===== config.mk =====
export PLATFORM = ihp-sg13g2
export DESIGN_NAME = r_inv_frame_sequencer
export DESIGN_NICKNAME = d
export VERILOG_FILES = /design/src/rtl/r_inv_frame_sequencer.sv
export SDC_FILE = /design/constraint.sdc
export NUM_CORES = 1
export LEC_CHECK = 0
export ABC_AREA = 1
export ABC_CLOCK_PERIOD_IN_PS = 1150
export BUFFER_PORTS_ARGS = -buffer_cell sg13g2_buf_2
export CORE_MARGIN = 24
export CORE_UTILIZATION = 49
export DETAILED_ROUTE_END_ITERATION = 12
export GPL_ROUTABILITY_DRIVEN = 0
export PLACE_DENSITY = 0.81
export SYNTH_ARGS = -nofsm -noshare
export SYNTH_HDL_FRONTEND = slang
export SYNTH_SLANG_ARGS = --single-unit

===== constraint.sdc =====
create_clock -name I_sys_clk -period 1.15 [get_ports I_sys_clk]
set_input_delay 0.115 -clock I_sys_clk [delete_from_list [all_inputs] [get_ports I_sys_clk]]
set_output_delay 0.115 -clock I_sys_clk [all_outputs]
set_load 0.01 [all_outputs]

===== src/rtl/r_inv_frame_sequencer.sv =====
`default_nettype none
// ============================================================================
// Module   : r_inv_frame_sequencer
// Brief    : Per-frame start/capture/hold sequencer for the 2x2 R-inverse engine.
// Revision : 1.0 - initial release
// ============================================================================
module r_inv_frame_sequencer #(
  parameter int DATA_W      = 32,
  parameter int CNT_W       = 11,
  parameter int FRAME_LEN   = 1026,
  parameter int START_CYC   = 0,
  parameter int TIMEOUT_CYC = 100,
  parameter int HOLD_END    = 1020
) (
  input  logic              I_sys_clk,
  input  logic              I_sys_rstn,
  input  logic              I_enable,
  input  logic [DATA_W-1:0] I_R11_inv,
  input  logic [DATA_W-1:0] I_R12_inv,
  input  logic [DATA_W-1:0] I_R21_inv,
  input  logic [DATA_W-1:0] I_R22_inv,
  input  logic              I_inv_done,
  input  logic              I_clr_err,
  output logic              O_inv_start,
  output logic [DATA_W-1:0] O_R11_inv_final,
  output logic [DATA_W-1:0] O_R12_inv_final,
  output logic [DATA_W-1:0] O_R21_inv_final,
  output logic [DATA_W-1:0] O_R22_inv_final,
  output logic              O_valid,
  output logic              O_timeout,
  output logic [7:0]        O_err_cnt,
  output logic [CNT_W-1:0]  O_frame_cnt,
  output logic [1:0]        O_state
);

  localparam logic [CNT_W-1:0] c_last    = CNT_W'(FRAME_LEN - 1);
  localparam logic [CNT_W-1:0] c_start   = CNT_W'(START_CYC);
  localparam logic [CNT_W-1:0] c_timeout = CNT_W'(TIMEOUT_CYC);
  localparam logic [CNT_W-1:0] c_hold    = CNT_W'(HOLD_END);

  typedef enum logic [1:0] {
    ST_IDLE = 2'd0,
    ST_WAIT = 2'd1,
    ST_HOLD = 2'd2
  } state_t;

  state_t           r_state;
  logic [CNT_W-1:0] r_cnt;

  assign O_frame_cnt = r_cnt;
  assign O_state     = r_state;

  always_ff @(posedge I_sys_clk or negedge I_sys_rstn) begin
    if (!I_sys_rstn) begin
      r_cnt <= '0;
    end else if (!I_enable) begin
      r_cnt <= '0;
    end else if (r_cnt == c_last) begin
      r_cnt <= '0;
    end else begin
      r_cnt <= r_cnt + 1'b1;
    end
  end

  always_ff @(posedge I_sys_clk or negedge I_sys_rstn) begin
    if (!I_sys_rstn) begin
      r_state         <= ST_IDLE;
      O_inv_start     <= 1'b0;
      O_R11_inv_final <= '0;
      O_R12_inv_final <= '0;
      O_R21_inv_final <= '0;
      O_R22_inv_final <= '0;
      O_valid         <= 1'b0;
      O_timeout       <= 1'b0;
      O_err_cnt       <= '0;
    end else begin
      O_inv_start <= 1'b0;
      // A timeout set later in this block overrides the clear.
      if (I_clr_err) begin
        O_timeout <= 1'b0;
      end
      if (!I_enable) begin
        r_state         <= ST_IDLE;
        O_R11_inv_final <= '0;
        O_R12_inv_final <= '0;
        O_R21_inv_final <= '0;
        O_R22_inv_final <= '0;
        O_valid         <= 1'b0;
      end else begin
        case (r_state)
          ST_IDLE: begin
            if (r_cnt == c_start) begin
              O_inv_start <= 1'b1;
              r_state     <= ST_WAIT;
            end
          end
          ST_WAIT: begin
            if (I_inv_done) begin
              O_R11_inv_final <= I_R11_inv;
              O_R12_inv_final <= I_R12_inv;
              O_R21_inv_final <= I_R21_inv;
              O_R22_inv_final <= I_R22_inv;
              O_valid         <= 1'b1;
              r_state         <= ST_HOLD;
            end else if (r_cnt == c_timeout) begin
              O_timeout <= 1'b1;
              if (O_err_cnt != 8'hFF) begin
                O_err_cnt <= O_err_cnt + 8'd1;
              end
              r_state <= ST_IDLE;
            end
          end
          ST_HOLD: begin
            if (r_cnt == c_hold) begin
              O_R11_inv_final <= '0;
              O_R12_inv_final <= '0;
              O_R21_inv_final <= '0;
              O_R22_inv_final <= '0;
              O_valid         <= 1'b0;
              r_state         <= ST_IDLE;
            end
          end
          default: begin
            r_state <= ST_IDLE;
          end
        endcase
      end
    end
  end

endmodule
`default_nettype wire


===== ihp-sg13g2_excerpts/config.mk =====
# From ihp-sg13g2/config.mk (excerpt)
# The design's config.mk overrides what is set with ?=.
export DONT_USE_CELLS += \
sg13g2_lgcp_1 \
sg13g2_sighold \
sg13g2_slgcp_1 \
sg13g2_dfrbp_2
export MIN_ROUTING_LAYER    ?= Metal2
export MAX_ROUTING_LAYER    ?= Metal5

===== ihp-sg13g2_excerpts/tech.lef =====
# From ihp-sg13g2/lef/sg13g2_tech.lef (excerpt)
LAYER Metal1
  TYPE ROUTING ;
  DIRECTION HORIZONTAL ;
  PITCH 0.42 ;
  WIDTH 0.16 ;
END Metal1
LAYER Metal2
  TYPE ROUTING ;
  DIRECTION VERTICAL ;
  PITCH 0.48 ;
  WIDTH 0.20 ;
END Metal2
LAYER Metal3
  TYPE ROUTING ;
  DIRECTION HORIZONTAL ;
  PITCH 0.42 ;
  WIDTH 0.20 ;
END Metal3
LAYER Metal4
  TYPE ROUTING ;
  DIRECTION VERTICAL ;
  PITCH 0.48 ;
  WIDTH 0.20 ;
END Metal4
LAYER Metal5
  TYPE ROUTING ;
  DIRECTION HORIZONTAL ;
  PITCH 0.42 ;
  WIDTH 0.20 ;
END Metal5
# From ihp-sg13g2/lef/sg13g2_stdcell.lef (excerpt)
SITE CoreSite
  CLASS CORE ;
  SIZE 0.48 BY 3.78 ;
END CoreSite

===== ihp-sg13g2_excerpts/setRC.tcl =====
# From ihp-sg13g2/setRC.tcl (excerpt)
# kohm/um and pF/um, for estimates until the routed wires are extracted.
set_layer_rc -layer Metal2 -resistance 2.53519E-03 -capacitance 1.69121E-04
set_layer_rc -layer Metal3 -resistance 1.54329E-03 -capacitance 1.82832E-04
set_layer_rc -layer Metal4 -resistance 6.31424E-04 -capacitance 1.66454E-04
set_layer_rc -layer Metal5 -resistance 6.84051E-04 -capacitance 8.57431E-05
set_wire_rc -signal -resistance 2.07259E-03 -capacitance 1.73072E-04
set_wire_rc -clock -resistance 2.48603E-03 -capacitance 1.44812E-04

===== ihp-sg13g2_excerpts/cells.lib =====
/* Parts of the Liberty data used for synthesis and timing (excerpt, values as in the source). It
   holds, for a selection of cell families, the type with the most instances after synthesis of the
   first run. It also covers part of the worst setup path after layout of the first run. Some of
   that path's arcs have their delay table, with only the index points near the path's slews and
   loads. Other cells, attributes and tables are omitted. */
/* ihp-sg13g2/lib/sg13g2_stdcell_typ_1p20V_25C.lib */
library (sg13g2_stdcell_typ_1p20V_25C) {
  delay_model : table_lookup;
  capacitive_load_unit (1,pf);
  leakage_power_unit : "1pW";
  time_unit : "1ns";
  voltage_unit : "1V";
  nom_temperature : 25;
  nom_voltage : 1.2;
  operating_conditions (sg13g2_stdcell_typ_1p20V_25C) {
    process : 1;
    temperature : 25;
    voltage : 1.2;
  }
  lu_table_template (TIMING_DELAY_7x7ds1) {
    variable_1 : input_net_transition;
    variable_2 : total_output_net_capacitance;
  }
  cell (sg13g2_buf_4) {
    area : 14.5152;
    pin (X) {
      direction : "output";
      function : "A";
      timing () {
        related_pin : "A";
        timing_sense : positive_unate;
        timing_type : combinational;
        cell_fall (TIMING_DELAY_7x7ds1) {
          index_1 ("0.0966, 0.174, 0.3294");
          index_2 ("0.001, 0.0936");
          values ( \
            "0.0998451, 0.165055", \
            "0.124525, 0.191821", \
            "0.159644, 0.231784" \
          );
        }
      }
    }
    pin (A) {
      direction : "input";
      capacitance : 0.00370215;
    }
  }
  cell (sg13g2_dfrbpq_1) {
    area : 48.9888;
    cell_leakage_power : 510.516;
    pin (Q) {
      direction : "output";
      function : "IQ";
    }
    pin (CLK) {
      direction : "input";
      capacitance : 0.00276968;
    }
    pin (D) {
      direction : "input";
      capacitance : 0.00141962;
    }
    pin (RESET_B) {
      direction : "input";
      capacitance : 0.00508666;
    }
    ff (IQ,IQN) {
      clear : "RESET_B'";
      clocked_on : "CLK";
      next_state : "D";
    }
  }
  cell (sg13g2_dfrbpq_2) {
    area : 50.8032;
    pin (Q) {
      direction : "output";
      function : "IQ";
      timing () {
        related_pin : "CLK";
        timing_sense : non_unate;
        timing_type : rising_edge;
        cell_rise (TIMING_DELAY_7x7ds1) {
          index_1 ("0.0186, 0.0966");
          index_2 ("0.001, 0.0468, 0.078");
          values ( \
            "0.167479, 0.239245, 0.282804", \
            "0.205028, 0.276785, 0.320311" \
          );
        }
      }
    }
    pin (CLK) {
      direction : "input";
      capacitance : 0.00277906;
    }
    pin (D) {
      direction : "input";
      capacitance : 0.00142328;
    }
    pin (RESET_B) {
      direction : "input";
      capacitance : 0.00513072;
    }
    ff (IQ,IQN) {
      clear : "RESET_B'";
      clocked_on : "CLK";
      next_state : "D";
    }
  }
  cell (sg13g2_inv_1) {
    area : 5.4432;
    cell_leakage_power : 63.0032;
    pin (Y) {
      direction : "output";
      function : "!(A)";
    }
    pin (A) {
      direction : "input";
      capacitance : 0.00286745;
    }
  }
  cell (sg13g2_nand2_1) {
    area : 7.2576;
    cell_leakage_power : 81.2456;
    pin (Y) {
      direction : "output";
      function : "!(A*B)";
    }
    pin (A) {
      direction : "input";
      capacitance : 0.00288593;
    }
    pin (B) {
      direction : "input";
      capacitance : 0.00297812;
    }
  }
  cell (sg13g2_nand2_2) {
    area : 10.8864;
    pin (Y) {
      direction : "output";
      function : "!(A*B)";
      timing () {
        related_pin : "A";
        timing_sense : negative_unate;
        timing_type : combinational;
        cell_fall (TIMING_DELAY_7x7ds1) {
          index_1 ("0.0186, 0.0966");
          index_2 ("0.001, 0.0468");
          values ( \
            "0.027759, 0.128487", \
            "0.0486642, 0.169885" \
          );
        }
      }
    }
    pin (A) {
      direction : "input";
      capacitance : 0.00559162;
    }
    pin (B) {
      direction : "input";
      capacitance : 0.00571313;
    }
  }
  cell (sg13g2_nor2_1) {
    area : 7.2576;
    cell_leakage_power : 82.9235;
    pin (Y) {
      direction : "output";
      function : "!(A+B)";
    }
    pin (A) {
      direction : "input";
      capacitance : 0.00304068;
    }
    pin (B) {
      direction : "input";
      capacitance : 0.00291906;
    }
  }
  cell (sg13g2_nor3_2) {
    area : 16.3296;
    pin (Y) {
      direction : "output";
      function : "!(A+B+C)";
      timing () {
        related_pin : "A";
        timing_sense : negative_unate;
        timing_type : combinational;
        cell_rise (TIMING_DELAY_7x7ds1) {
          index_1 ("0.0186, 0.0966");
          index_2 ("0.001, 0.0468, 0.078");
          values ( \
            "0.0698204, 0.274513, 0.411829", \
            "0.0948904, 0.301871, 0.439684" \
          );
        }
      }
    }
    pin (A) {
      direction : "input";
      capacitance : 0.00575969;
    }
    pin (B) {
      direction : "input";
      capacitance : 0.0057518;
    }
    pin (C) {
      direction : "input";
      capacitance : 0.00557185;
    }
  }
}

* Use of the excerpt's cells after synthesis of the first run *
instances and area
  cell type         number  total area (um^2)
  nand2_1           412     2,990.1
  dfrbpq_1          152     7,446.3
  inv_1             22      119.8
  nor2_1            20      145.2
  nor3_2            2       32.7
  buf_4             2       29.0
  nand2_2           2       21.8
  other types (17)  88      990.7
  all cells         700     11,775.5

* Cell delays on the worst setup path of the routed design of the first run *
With extracted wires. A load is pins plus wire; the timer also models wire resistance, so a delay can differ from the table's value at that load.

start of the path
  path kind = register to register
  launch clock arrival = 0.3686 ns

arcs
  cell type  pins      transitions   wire delay to the input (ns)  input transition (ns)  output load (pF)  arc delay (ns)
  dfrbpq_2   CLK to Q  rise to rise  0.0000                        0.0255                 0.0260            0.2099
  nand3_1    C to Y    rise to fall  0.0004                        0.0642                 0.0110            0.1340
  buf_4      A to X    fall to fall  0.0002                        0.1137                 0.0287            0.1246
  nor3_2     A to Y    fall to rise  0.0008                        0.0382                 0.0198            0.1604
  nand4_1    A to Y    rise to fall  0.0004                        0.1579                 0.0130            0.2037
  buf_2      A to X    fall to fall  0.0003                        0.1850                 0.0169            0.1459
  nand2_2    B to Y    fall to rise  0.0005                        0.0428                 0.0312            0.0791
  nand2_2    A to Y    rise to fall  0.0002                        0.0803                 0.0147            0.0791
  nand2_2    A to Y    fall to rise  0.0004                        0.0629                 0.0100            0.0467

end of the path
  data arrival time = 1.5553 ns
  required time = 1.3972 ns
  path slack = -0.1581 ns

==> flow_metrics.py, run 1 <==
metrics = {
    "logic_synthesis": {
        "ys_seq_area_share_pct": 63.2,
        "synth_nets": 833,
        "syn_inst": 700,
        "synthesis.area_um2": 11800,
        "synth_cell_types": 24,
        "yosys_register_bits": 152,
        "ys_warn_count": 1,
        "synth_area_per_cell_um2": 16.8,
    },
    "setup_path": {
        "startpoint_type": "flop",
        "crit_fanout": 4,
        "worstSetupEndpointType": "flop",
        "critPathArrivalTime_ns": 1.56,
        "required_ns": 1.40,
        "crit_type": "flop to flop",
    },
    "status": {
        "status": "finished, violations left",
        "violations": "max-fanout violations, negative setup slack",
    },
    "sta": {
        "rsz0062_at_grt": "true",
        "fmax_ghz": 0.764,
        "worstMarginPinSlew_ns": 0.291,
        "drv_fanout": 1,
        "drv_slew": 0,
        "finClkSkew_ns": 0.0117,
        "hold_viol_final": 0,
        "finalCritPeriodShare_pct": 114,
        "max_slew_margin_pct": 88.4,
        "period_minus_slack_ns": 1.31,
        "fin_ws_ns": -0.158,
        "setup_viol": 11,
    },
    "final_layout": {
        "num_antenna_cells": 0,
        "syn_to_final_growth_pct": 68.3,
        "finalInstanceArea_um2": 19800,
        "fin_util_pct": 84.8,
        "nNetsFinal": 1401,
        "drive_above_1_share_pct": 41.1,
    },
    "clocking": {
        "clock_path_buffers": 3,
        "clkTransAtPathRegs_ns": 0.03,
        "cts.sinks": 152,
        "root_buffer": "buf_8",
        "clkLatencyLatePin_ns": 0.38,
        "cts_tree": "built",
        "h-tree-depth": 5,
        "cts_buffers": 49,
    },
    "power": {
        "p_int_mw": 12.7,
        "powerDensity_nw_per_um2": 789,
        "p_sw_share_pct": 19.0,
        "ir_worst_vdd_mv": 25.2,
        "seqPwrFrac_pct": 49.2,
        "leakage_nw": 466,
        "power.share.combinational_pct": 11.4,
        "clockPowerShare_pct": 39.5,
        "switchingPower_mw": 2.96,
    },
    "drt": {
        "routed_wl_mm": 46.6,
        "antenna_left": 0,
        "wl_per_cell_um": 36.6,
        "num_vias": 7885,
        "vias_per_cell": 6.19,
        "drt_first_pass_iters": 5,
        "drcViolationCount": 0,
        "drt_iter0_drc": 744,
    },
    "grt": {
        "grt_antenna_before_repair": 0,
        "grt_overflow": 0,
        "grt_pass1_wl_mm": 59.4,
        "grt_max_degree": 17,
        "grt_pass1_vias": 7289,
        "grt_use_total_pct": 13.0,
    },
    "floorplan": {
        "taps": 0,
        "dieArea_um2": 41200,
        "std_cell_rows": 40,
        "core_um2": 23400,
        "num_io_pins": 285,
        "initial_core_util_pct": 50.4,
        "die_h_um": 203,
        "die_x_um": 203,
    },
    "hold_path": {
        "hold_class": "input pin to flop",
    },
    "placed_design": {
        "dpl.hpwl_mm": 25.2,
        "placed_cell_area_um2": 14900,
        "port_buffers": 284,
    },
    "flow_run": {
        "cap_viol_max_count": 0,
    },
}
==> synth_stat cells <==
cell type	n	area share, %
nand2_1	412	25
dfrbpq_1	152	63
inv_1	22	1.0
nor2_1	20	1.2
nor3_1	15	1.2
nand3_1	14	1.1
buf_8	12	2.4
buf_1	9	0.55
buf_2	8	0.62
nor2b_1	6	0.46
o21ai_1	6	0.46
a21oi_1	4	0.31
nor4_1	3	0.28
and2_1	2	0.15
buf_4	2	0.25
nand2_2	2	0.18
nand4_1	2	0.18
nor3_2	2	0.28
xnor2_1	2	0.25
nand2b_1	1	0.077
nand3b_1	1	0.11
nor2_2	1	0.092
nor2b_2	1	0.11
xor2_1	1	0.12
==> power groups by stage <==
stage | registers [mW] | logic (mW) | clock network [mW]
after floorplan | 7.75 | 0.394 | 0
after global placement | 7.69 | 1.02 | 0
after detailed placement | 7.70 | 1.04 | 0
after CTS | 7.65 | 1.35 | 6.00
after global routing | 7.70 | 1.86 | 6.39
final | 7.68 | 1.78 | 6.17
==> registers in the layout, summed over array words and instances, names as in the netlist <==
register	count
O_R22_inv_final	32
O_inv_start	1
O_R11_inv_final	32
O_R12_inv_final	32
O_R21_inv_final	32
O_frame_cnt	11
O_timeout	1
O_err_cnt	8
O_valid	1
O_state	2
==> timing repair <==
item | 4_1_cts | 5_1_grt
setup buffers | 8 | 17
gates resized for setup | 13 | 180
gates cloned | 0 | 0
hold endpoints to repair | 131 | 0
setup endpoints to repair | 91 | 137
pin swaps | 4 | 15
hold buffers | 130 | 0
==> worst max-delay path, cell delays in order, from the launching register on <==
cell,delay (ns)
dfrbpq_2,0.21
nand3_1,0.13
buf_4,0.12
nor3_2,0.16
nand4_1,0.20
buf_2,0.15
nand2_2,0.08
nand2_2,0.08
nand2_2,0.05
==> cell families after synthesis <==
family                 share of synthesized area, %
AND/OR/NAND/NOR                                30.8
flip-flops                                     63.2
buffers and inverters                          4.84
AO/OA/AOI/OAI                                 0.770
XOR/XNOR                                      0.370
==> cells in the final DEF (no fill, tap or decap), types with 2 or more instances in the layout <==
cell type,Yosys,layout
buf_1,9,66
dfrbpq_2,0,10
nand3_1,14,14
buf_2,8,307
inv_1,22,26
xnor2_1,2,2
and2_1,2,2
dfrbpq_1,152,142
buf_4,2,9
nor3_2,2,6
nor4_2,0,2
nand4_1,2,2
inv_2,0,4
nor3_1,15,11
o21ai_1,6,6
nor2b_1,6,5
nor2_2,1,4
nor2_1,20,17
nor2b_2,1,2
nand2_1,412,320
buf_8,12,62
dlygate4sd3_1,0,130
a21oi_1,4,4
nand2_2,2,94
buf_16,0,23
==> final timing paths <==
kind	start	end	slack, ns	cells past startpoint
max	O_err_cnt[2]	O_err_cnt[1]	-0.16	8
min	I_inv_done	O_state[0]	0.02	4
max reg2reg	O_err_cnt[2]	O_err_cnt[1]	-0.16	8
min reg2reg	O_R21_inv_final[3]	O_R21_inv_final[3]	0.28	2
max in group asynchronous	I_sys_rstn	O_frame_cnt[9]	0.63	3
min in group asynchronous	I_sys_rstn	O_R12_inv_final[15]	0.11	2
==> cell type report <==
class / instances / area, µm²
Multi-Input combinational cell: 495 / 4160
Clock inverter: 8 / 43.5
Fill cell: 692 / 3550
Clock buffer: 49 / 1500
Timing Repair Buffer: 548 / 6520
Inverter: 22 / 127
Sequential cell: 152 / 7460
==> per-stage QoR <==
step | worst slack (ns) | hold slack (ns) | power [mW] | cells | setup TNS (ns)
finish | -0.158 | 0.0246 | 15.6 | 1274 | -0.686
global route | -0.174 | 0.00849 | 15.9 | 1274 | -3.07
CTS | -0.00262 | 0.0193 | 15.0 | 1258 | -0.00356
detailed placement | -0.137 | 0.273 | 8.74 | 1063 | -2.97
global placement | 0.0406 | 0.249 | 8.71 | 1061 | 0
floorplan | 0.0997 | 0.189 | 8.14 | 700 | 0
==> per-layer routing <==
layer   part of all wire [%]  routed length, µm  GRT usage [%]  vias up
Metal5                  0.18                 84              0        -
Metal4                   9.9               4630           1.24       18
Metal3                    36              16900           17.1      606
Metal2                    54              25000           35.9     3831
Metal1                     -                  -              -     3430
No activity file was read; power rests on OpenSTA's default activity.
==> inputs of run 2 (changes only) <==
--- a/config.mk
+++ b/config.mk
@@ -9,10 +9,12 @@
 export ABC_CLOCK_PERIOD_IN_PS = 1150
 export BUFFER_PORTS_ARGS = -buffer_cell sg13g2_buf_2
 export CORE_MARGIN = 24
-export CORE_UTILIZATION = 49
+export CORE_UTILIZATION = 47
+export CTS_BUF_LIST = sg13g2_buf_8
 export DETAILED_ROUTE_END_ITERATION = 12
 export GPL_ROUTABILITY_DRIVEN = 0
-export PLACE_DENSITY = 0.81
+export PLACE_DENSITY = 0.78
+export REMOVE_ABC_BUFFERS = 1
 export SYNTH_ARGS = -nofsm -noshare
 export SYNTH_HDL_FRONTEND = slang
 export SYNTH_SLANG_ARGS = --single-unit
==> run 2 against run 1 <==
  * The flow still finishes with violations (max-fanout violations, negative setup slack)
  * Via count is 3.7% lower
  * Design area fell by 1.9%
  * Sequential cell count is the same
  * Highest routed layer unchanged
==> flow_metrics.py, run 2 (same netlist as run 1, synthesis figures left out) <==
metrics = {
    "setup_path": {
        "worstSetupEndpointType": "flop",
        "required_ns": 1.32,
        "critPathArrivalTime_ns": 1.35,
        "crit_type": "flop to flop",
        "crit_fanout": 8,
        "startpoint_type": "flop",
    },
    "grt": {
        "grt_use_metal3_pct": 16.7,
        "metal4_usage_pct": 1.78,
        "grt_pass1_wl_mm": 55.6,
        "grt_antenna_before_repair": 0,
        "grt_busiest_layer": "Metal2",
        "grt_use_total_pct": 12.0,
        "grt_overflow": 0,
        "grtUsagemetal2_pct": 31.1,
        "grt_max_degree": 17,
        "grt_pass1_vias": 7088,
    },
    "floorplan": {
        "std_cell_rows": 41,
        "die_x_um": 206,
        "taps": 0,
        "die_h_um": 206,
        "core_um2": 24500,
        "num_io_pins": 285,
        "dieArea_um2": 42600,
        "initial_core_util_pct": 48.1,
    },
    "drt": {
        "drt_first_pass_iters": 4,
        "vias_per_cell": 5.98,
        "num_vias": 7590,
        "antenna_left": 0,
        "wl_per_cell_um": 34.2,
        "drt_iter0_drc": 698,
        "routed_wl_mm": 43.5,
        "drcViolationCount": 0,
    },
    "power": {
        "ir_worst_vdd_mv": 14.5,
        "leakage_nw": 541,
        "power_mw": 14.3,
        "powerDensity_nw_per_um2": 735,
    },
    "sta": {
        "hold_viol_final": 0,
        "fmax_ghz": 0.851,
        "fin_ws_ns": -0.0249,
        "drv_fanout": 1,
        "finalSetupTns_ns": -0.0422,
        "drv_slew": 0,
        "setup_viol": 3,
        "finalCritPeriodShare_pct": 102,
        "finClkSkew_ns": 0.00895,
        "rsz0062_at_grt": "true",
        "worstMarginPinSlew_ns": 0.247,
        "period_minus_slack_ns": 1.17,
        "max_slew_margin_pct": 90.1,
    },
    "status": {
        "status": "finished, violations left",
        "violations": "max-fanout violations, negative setup slack",
    },
    "placed_design": {
        "dpl.hpwl_mm": 25.0,
        "port_buffers": 284,
        "dpl_worst_slack_ns": -0.0750,
    },
    "clocking": {
        "clock_path_buffers": 3,
        "cts_buffers": 49,
        "cts.sinks": 152,
        "clkLatencyLatePin_ns": 0.31,
        "root_buffer": "buf_8",
        "h-tree-depth": 5,
        "cts_tree": "built",
        "clkTransAtPathRegs_ns": 0.03,
    },
    "hold_path": {
        "hold_class": "input pin to flop",
    },
    "flow_run": {
        "cap_viol_max_count": 0,
    },
    "final_layout": {
        "multi_input_area_um2": 4090,
        "ff_latch_area_um2": 7460,
        "final_cell_mix": "nand2_1, buf_2, dfrbpq_1",
        "fin_util_pct": 79.4,
        "layout_commonest_cell": "nand2_1",
        "nNetsFinal": 1397,
        "num_antenna_cells": 0,
        "drive_above_1_share_pct": 40.1,
        "fillers": 830,
        "syn_to_final_growth_pct": 65.1,
    },
}
## run 2: cell types whose count changed in the layout (fill, tap and decap cells not counted), moves of 3 or more
cell,previous run,this run
buf_2,307,312
buf_4,9,6
dfrbpq_2,10,7
nand2_2,94,77
buf_1,66,55
nand2_1,320,337
buf_8,62,84
dfrbpq_1,142,145
buf_16,23,7
## run 2: worst max-delay path, cell delays in order, from the launching register on
cell      delay, ns
dfrbpq_2       0.19
nor3_2         0.14
nand3_1        0.11
nand2_1        0.06
o21ai_1        0.10
buf_8          0.13
buf_16         0.09
buf_8          0.08
nand2_1        0.06
nand2_1        0.09
## run 2: worst paths after layout
path,startpoint,endpoint,slack (ns),cells past startpoint
setup / recovery,O_frame_cnt[1],O_R11_inv_final[18],-0.02,9
hold / removal,I_R11_inv[14],O_R11_inv_final[14],0.03,3
setup reg to reg,O_frame_cnt[1],O_R11_inv_final[18],-0.02,9
hold reg to reg,O_R12_inv_final[19],O_R12_inv_final[19],0.28,2
max in group asynchronous,I_sys_rstn,O_R22_inv_final[15],0.59,3
min in group asynchronous,I_sys_rstn,O_R21_inv_final[30],0.17,2
## run 2: metrics by stage
step | hold slack [ns] | std cells | area, µm²
3_3_place_gp | 0.260 | 1066 | 15300
3_5_place_dp | 0.263 | 1067 | 15300
4_1_cts | 0.000350 | 1258 | 18700
6_report | 0.0326 | 1270 | 19400
5_1_grt | 0.0249 | 1270 | 19400
2_1_floorplan | 0.189 | 669 | 11300
## run 2: metal layers
metal | wire length, µm | vias to the layer above
Metal1 | - | 3424
Metal2 | 22500 | 3618
Metal3 | 16400 | 537
Metal4 | 4520 | 11
Metal5 | 61 | -
## run 2: final cells by class
| class | count | share of cell area (%) |
|---|---|---|
| sequential | 152 | 38.4 |
| timing repair buffer | 544 | 33.8 |
| multi-input combinational | 495 | 21.1 |
| clock buffer | 49 | 5.94 |
| inverter | 22 | 0.644 |
| clock inverter | 8 | 0.224 |
## run 2: timing repair
item,in CTS,in global routing
endpoints found under the setup margin,19,137
hold buffers,129,0
resized for setup,6,138
setup buffers,5,12
endpoints found under the hold margin,129,0
pin swaps,3,18
cloned,0,0
## run 2: power by group
group | internal, mW | total (mW) | switching [mW]
Clock | 3.14 | 4.88 | 1.74
Combinational | 0.947 | 1.73 | 0.785
Sequential | 7.55 | 7.68 | 0.129
==> inputs of run 3 (changes only) <==
--- a/config.mk
+++ b/config.mk
@@ -5,8 +5,7 @@
 export SDC_FILE = /design/constraint.sdc
 export NUM_CORES = 1
 export LEC_CHECK = 0
-export ABC_AREA = 1
-export ABC_CLOCK_PERIOD_IN_PS = 1150
+export ABC_AREA = 0
 export BUFFER_PORTS_ARGS = -buffer_cell sg13g2_buf_2
 export CORE_MARGIN = 24
 export CORE_UTILIZATION = 47
==> run 3 against run 2 <==
  * The run still ends with max-fanout violations, negative setup slack unresolved
  * Synthesized area is 5.0% higher
  * Clock skew up 0.0036 ns
  * Routed wire length is 1.4% lower
  * Die area rose by 3.9%
  * Combinational power decreased by 20%
  * Largest power group unchanged
  * Worst hold slack better by 0.031 ns
  * Critical path depth unchanged
  * Power fell by 2.8%
  * Largest cell class unchanged
  * Clock-buffer cell count is the same
  * Setup slack better by 0.0048 ns
  * Clock power about the same
  * Global-route usage about the same
==> flow_metrics.py, run 3 <==
metrics = {
    "grt": {
        "grtUsagemetal2_pct": 31.9,
        "grt_overflow": 0,
        "grt_busiest_layer": "Metal2",
        "grt_use_total_pct": 11.9,
        "grt_max_degree": 17,
        "grt_pass1_vias": 7569,
        "metal4_usage_pct": 0.827,
        "grt_use_metal3_pct": 16.7,
        "grt_pass1_wl_mm": 59.4,
        "grt_antenna_before_repair": 0,
    },
    "sta": {
        "drv_slew": 0,
        "setup_viol": 17,
        "finalCritPeriodShare_pct": 102,
        "fmax_ghz": 0.855,
        "finClkSkew_ns": 0.0125,
        "period_minus_slack_ns": 1.17,
        "hold_viol_final": 0,
        "max_slew_margin_pct": 89.9,
        "fin_ws_ns": -0.0201,
        "drv_fanout": 1,
        "rsz0062_at_grt": "true",
        "worstMarginPinSlew_ns": 0.252,
        "finalSetupTns_ns": -0.0835,
    },
    "clocking": {
        "clkTransAtPathRegs_ns": 0.03,
        "cts_tree": "built",
        "h-tree-depth": 5,
        "cts_buffers": 49,
        "root_buffer": "buf_8",
        "cts.sinks": 152,
        "clock_path_buffers": 3,
        "clkLatencyLatePin_ns": 0.31,
    },
    "floorplan": {
        "die_h_um": 210,
        "num_io_pins": 285,
        "die_x_um": 210,
        "taps": 0,
        "core_um2": 25700,
        "std_cell_rows": 42,
        "initial_core_util_pct": 48.2,
        "dieArea_um2": 44200,
    },
    "setup_path": {
        "required_ns": 1.32,
        "startpoint": "O_frame_cnt[9]",
        "critPathCapture": "O_R11_inv_final[17]",
        "worst-r2r-cell-count": 9,
        "r2r-start": "O_frame_cnt[9]",
        "reg2reg_setup_slack_ns": -0.02,
        "timing.rr.end": "O_R11_inv_final[17]",
        "crit_fanout": 8,
        "startpoint_type": "flop",
        "crit_type": "flop to flop",
        "worstSetupEndpointType": "flop",
        "critPathArrivalTime_ns": 1.34,
    },
    "logic_synthesis": {
        "yosysMostFrequentCell": "dfrbpq_1",
        "synth_top_area_share_pct": 60.2,
        "synth_comb_area_leader": "simple AND/OR/NAND/NOR gates",
        "synth_area_per_cell_um2": 17.7,
        "synth_cell_types": 26,
        "synth-xor-area-share_pct": 1.29,
        "synthesis.area_um2": 12400,
        "synth_compound_area_share_pct": 10.2,
        "ys_top_cells_by_area": "dfrbpq_1, o21ai_1, nand3_1",
        "ys_warn_count": 1,
        "yosysTopAreaCell": "dfrbpq_1",
        "syn_inst": 700,
        "muxShareOfSynthArea_pct": 0.733,
        "yosys_register_bits": 152,
        "ys_seq_area_share_pct": 60.2,
        "synthFlopType": "dfrbpq_1",
        "synth_common_cells": "dfrbpq_1, nand2_1, o21ai_1",
        "synthSimpleGateAreaFrac_pct": 21.7,
    },
    "drt": {
        "routed_wl_mm": 42.8,
        "route.metal3.wl_mm": 16.8,
        "metal2_length_mm": 23.1,
        "wl_per_cell_um": 33.5,
        "vias_per_cell": 6.17,
        "drt_first_pass_iters": 4,
        "drt_iter0_drc": 732,
        "wl_metal4_mm": 2.97,
        "antenna_left": 0,
        "num_vias": 7891,
        "drcViolationCount": 0,
    },
    "placed_design": {
        "dpl.hpwl_mm": 27.4,
        "dpl_worst_slack_ns": -0.176,
        "port_buffers": 284,
        "placed_cell_area_um2": 16000,
        "place_inst": 1085,
    },
    "final_layout": {
        "layout_commonest_cell": "buf_2",
        "drive_above_1_share_pct": 32.8,
        "num_antenna_cells": 0,
        "layoutNonFillerInstCount": 1278,
        "fin_util_pct": 77.3,
        "syn_to_final_growth_pct": 60.5,
        "finalInstanceArea_um2": 19900,
        "nNetsFinal": 1405,
        "final_cell_mix": "buf_2, dfrbpq_1, nand2_1",
    },
    "power": {
        "powerDensity_nw_per_um2": 700,
        "ir_worst_vdd_mv": 17.2,
        "leakage_nw": 582,
    },
    "flow_run": {
        "cap_viol_max_count": 0,
    },
    "hold_path": {
        "hold_class": "input pin to asynchronous set/reset pin",
    },
    "status": {
        "status": "finished, violations left",
        "violations": "max-fanout violations, negative setup slack",
    },
}
-- run 3: cell count changes after synthesis, sizes merged, moves of 8 or more --
cell	previous run	this run
buf	31	66
inv	22	7
nand2	414	141
nand3	14	134
nor3	17	5
o21ai	6	135
xor2	1	9
-- run 3: layout make-up --
type	instances	area, µm²
timing repair buffer	587	6950
sequential	152	7450
multi-input combinational	475	4220
fill	941	5830
inverter	7	39.9
clock buffer	49	1160
clock inverter	8	43.5
-- run 3: report_power, final --
part | switching (mW) | total (mW) | internal [mW]
logic | 0.673 | 1.39 | 0.717
clock network | 1.73 | 4.87 | 3.14
registers | 0.111 | 7.64 | 7.53
total | 2.51 | 13.9 | 11.4
-- run 3: kinds of logic (layout without fill, tap and decap cells) --
family,after synthesis,count (layout)
AOI/OAI and AO/OA,138,138
DFF,152,152
xor gates and xnor gates,11,11
muxes,5,5
buffers and inverters,73,651
and+or+nand+nor,321,321
-- run 3: timing repair --
action                                  CTS  global route
gates resized for setup                  28            29
setup buffers                             3             5
endpoints found under the hold margin   129             0
hold buffers                            129             0
endpoints found under the setup margin   87           124
pin swaps                                13            51
-- run 3: worst min-delay path by stage --
| stage | cells past startpoint | slack [ns] | from | end |
|---|---|---|---|---|
| final | 1 | 0.06 | I_sys_rstn | O_R11_inv_final[30] |
| after global routing | 1 | 0.03 | I_sys_rstn | O_R11_inv_final[30] |
| after detailed placement | 2 | 0.27 | I_clr_err | O_timeout |
| after global placement | 2 | 0.26 | I_clr_err | O_timeout |
| after floorplan | 1 | 0.19 | I_clr_err | O_timeout |
| after CTS | 1 | 0.04 | I_sys_rstn | O_R11_inv_final[30] |
-- run 3: worst max-delay path, stage by stage (launching register included) --
cell and delay, ns:
dfrbpq_1 0.19, and2_1 0.11, nand4_1 0.09, buf_2 0.11, nor4_2 0.12, buf_8 0.15
buf_16 0.09, buf_16 0.07, buf_16 0.07, o21ai_1 0.06
-- run 3: layer usage --
metal / vias up / part of all wire, %
Metal1: 3685 / -
Metal2: 3771 / 54
Metal4: 2 / 6.9
Metal3: 433 / 39
Metal5: - / 0.014
-- run 3: through the flow --
step	hold WS, ns	total power [mW]
after floorplan	0.189	7.99
after global placement	0.262	8.69
after detailed placement	0.266	8.71
after CTS	0.0390	13.7
after global routing	0.0331	14.2
final	0.0632	13.9
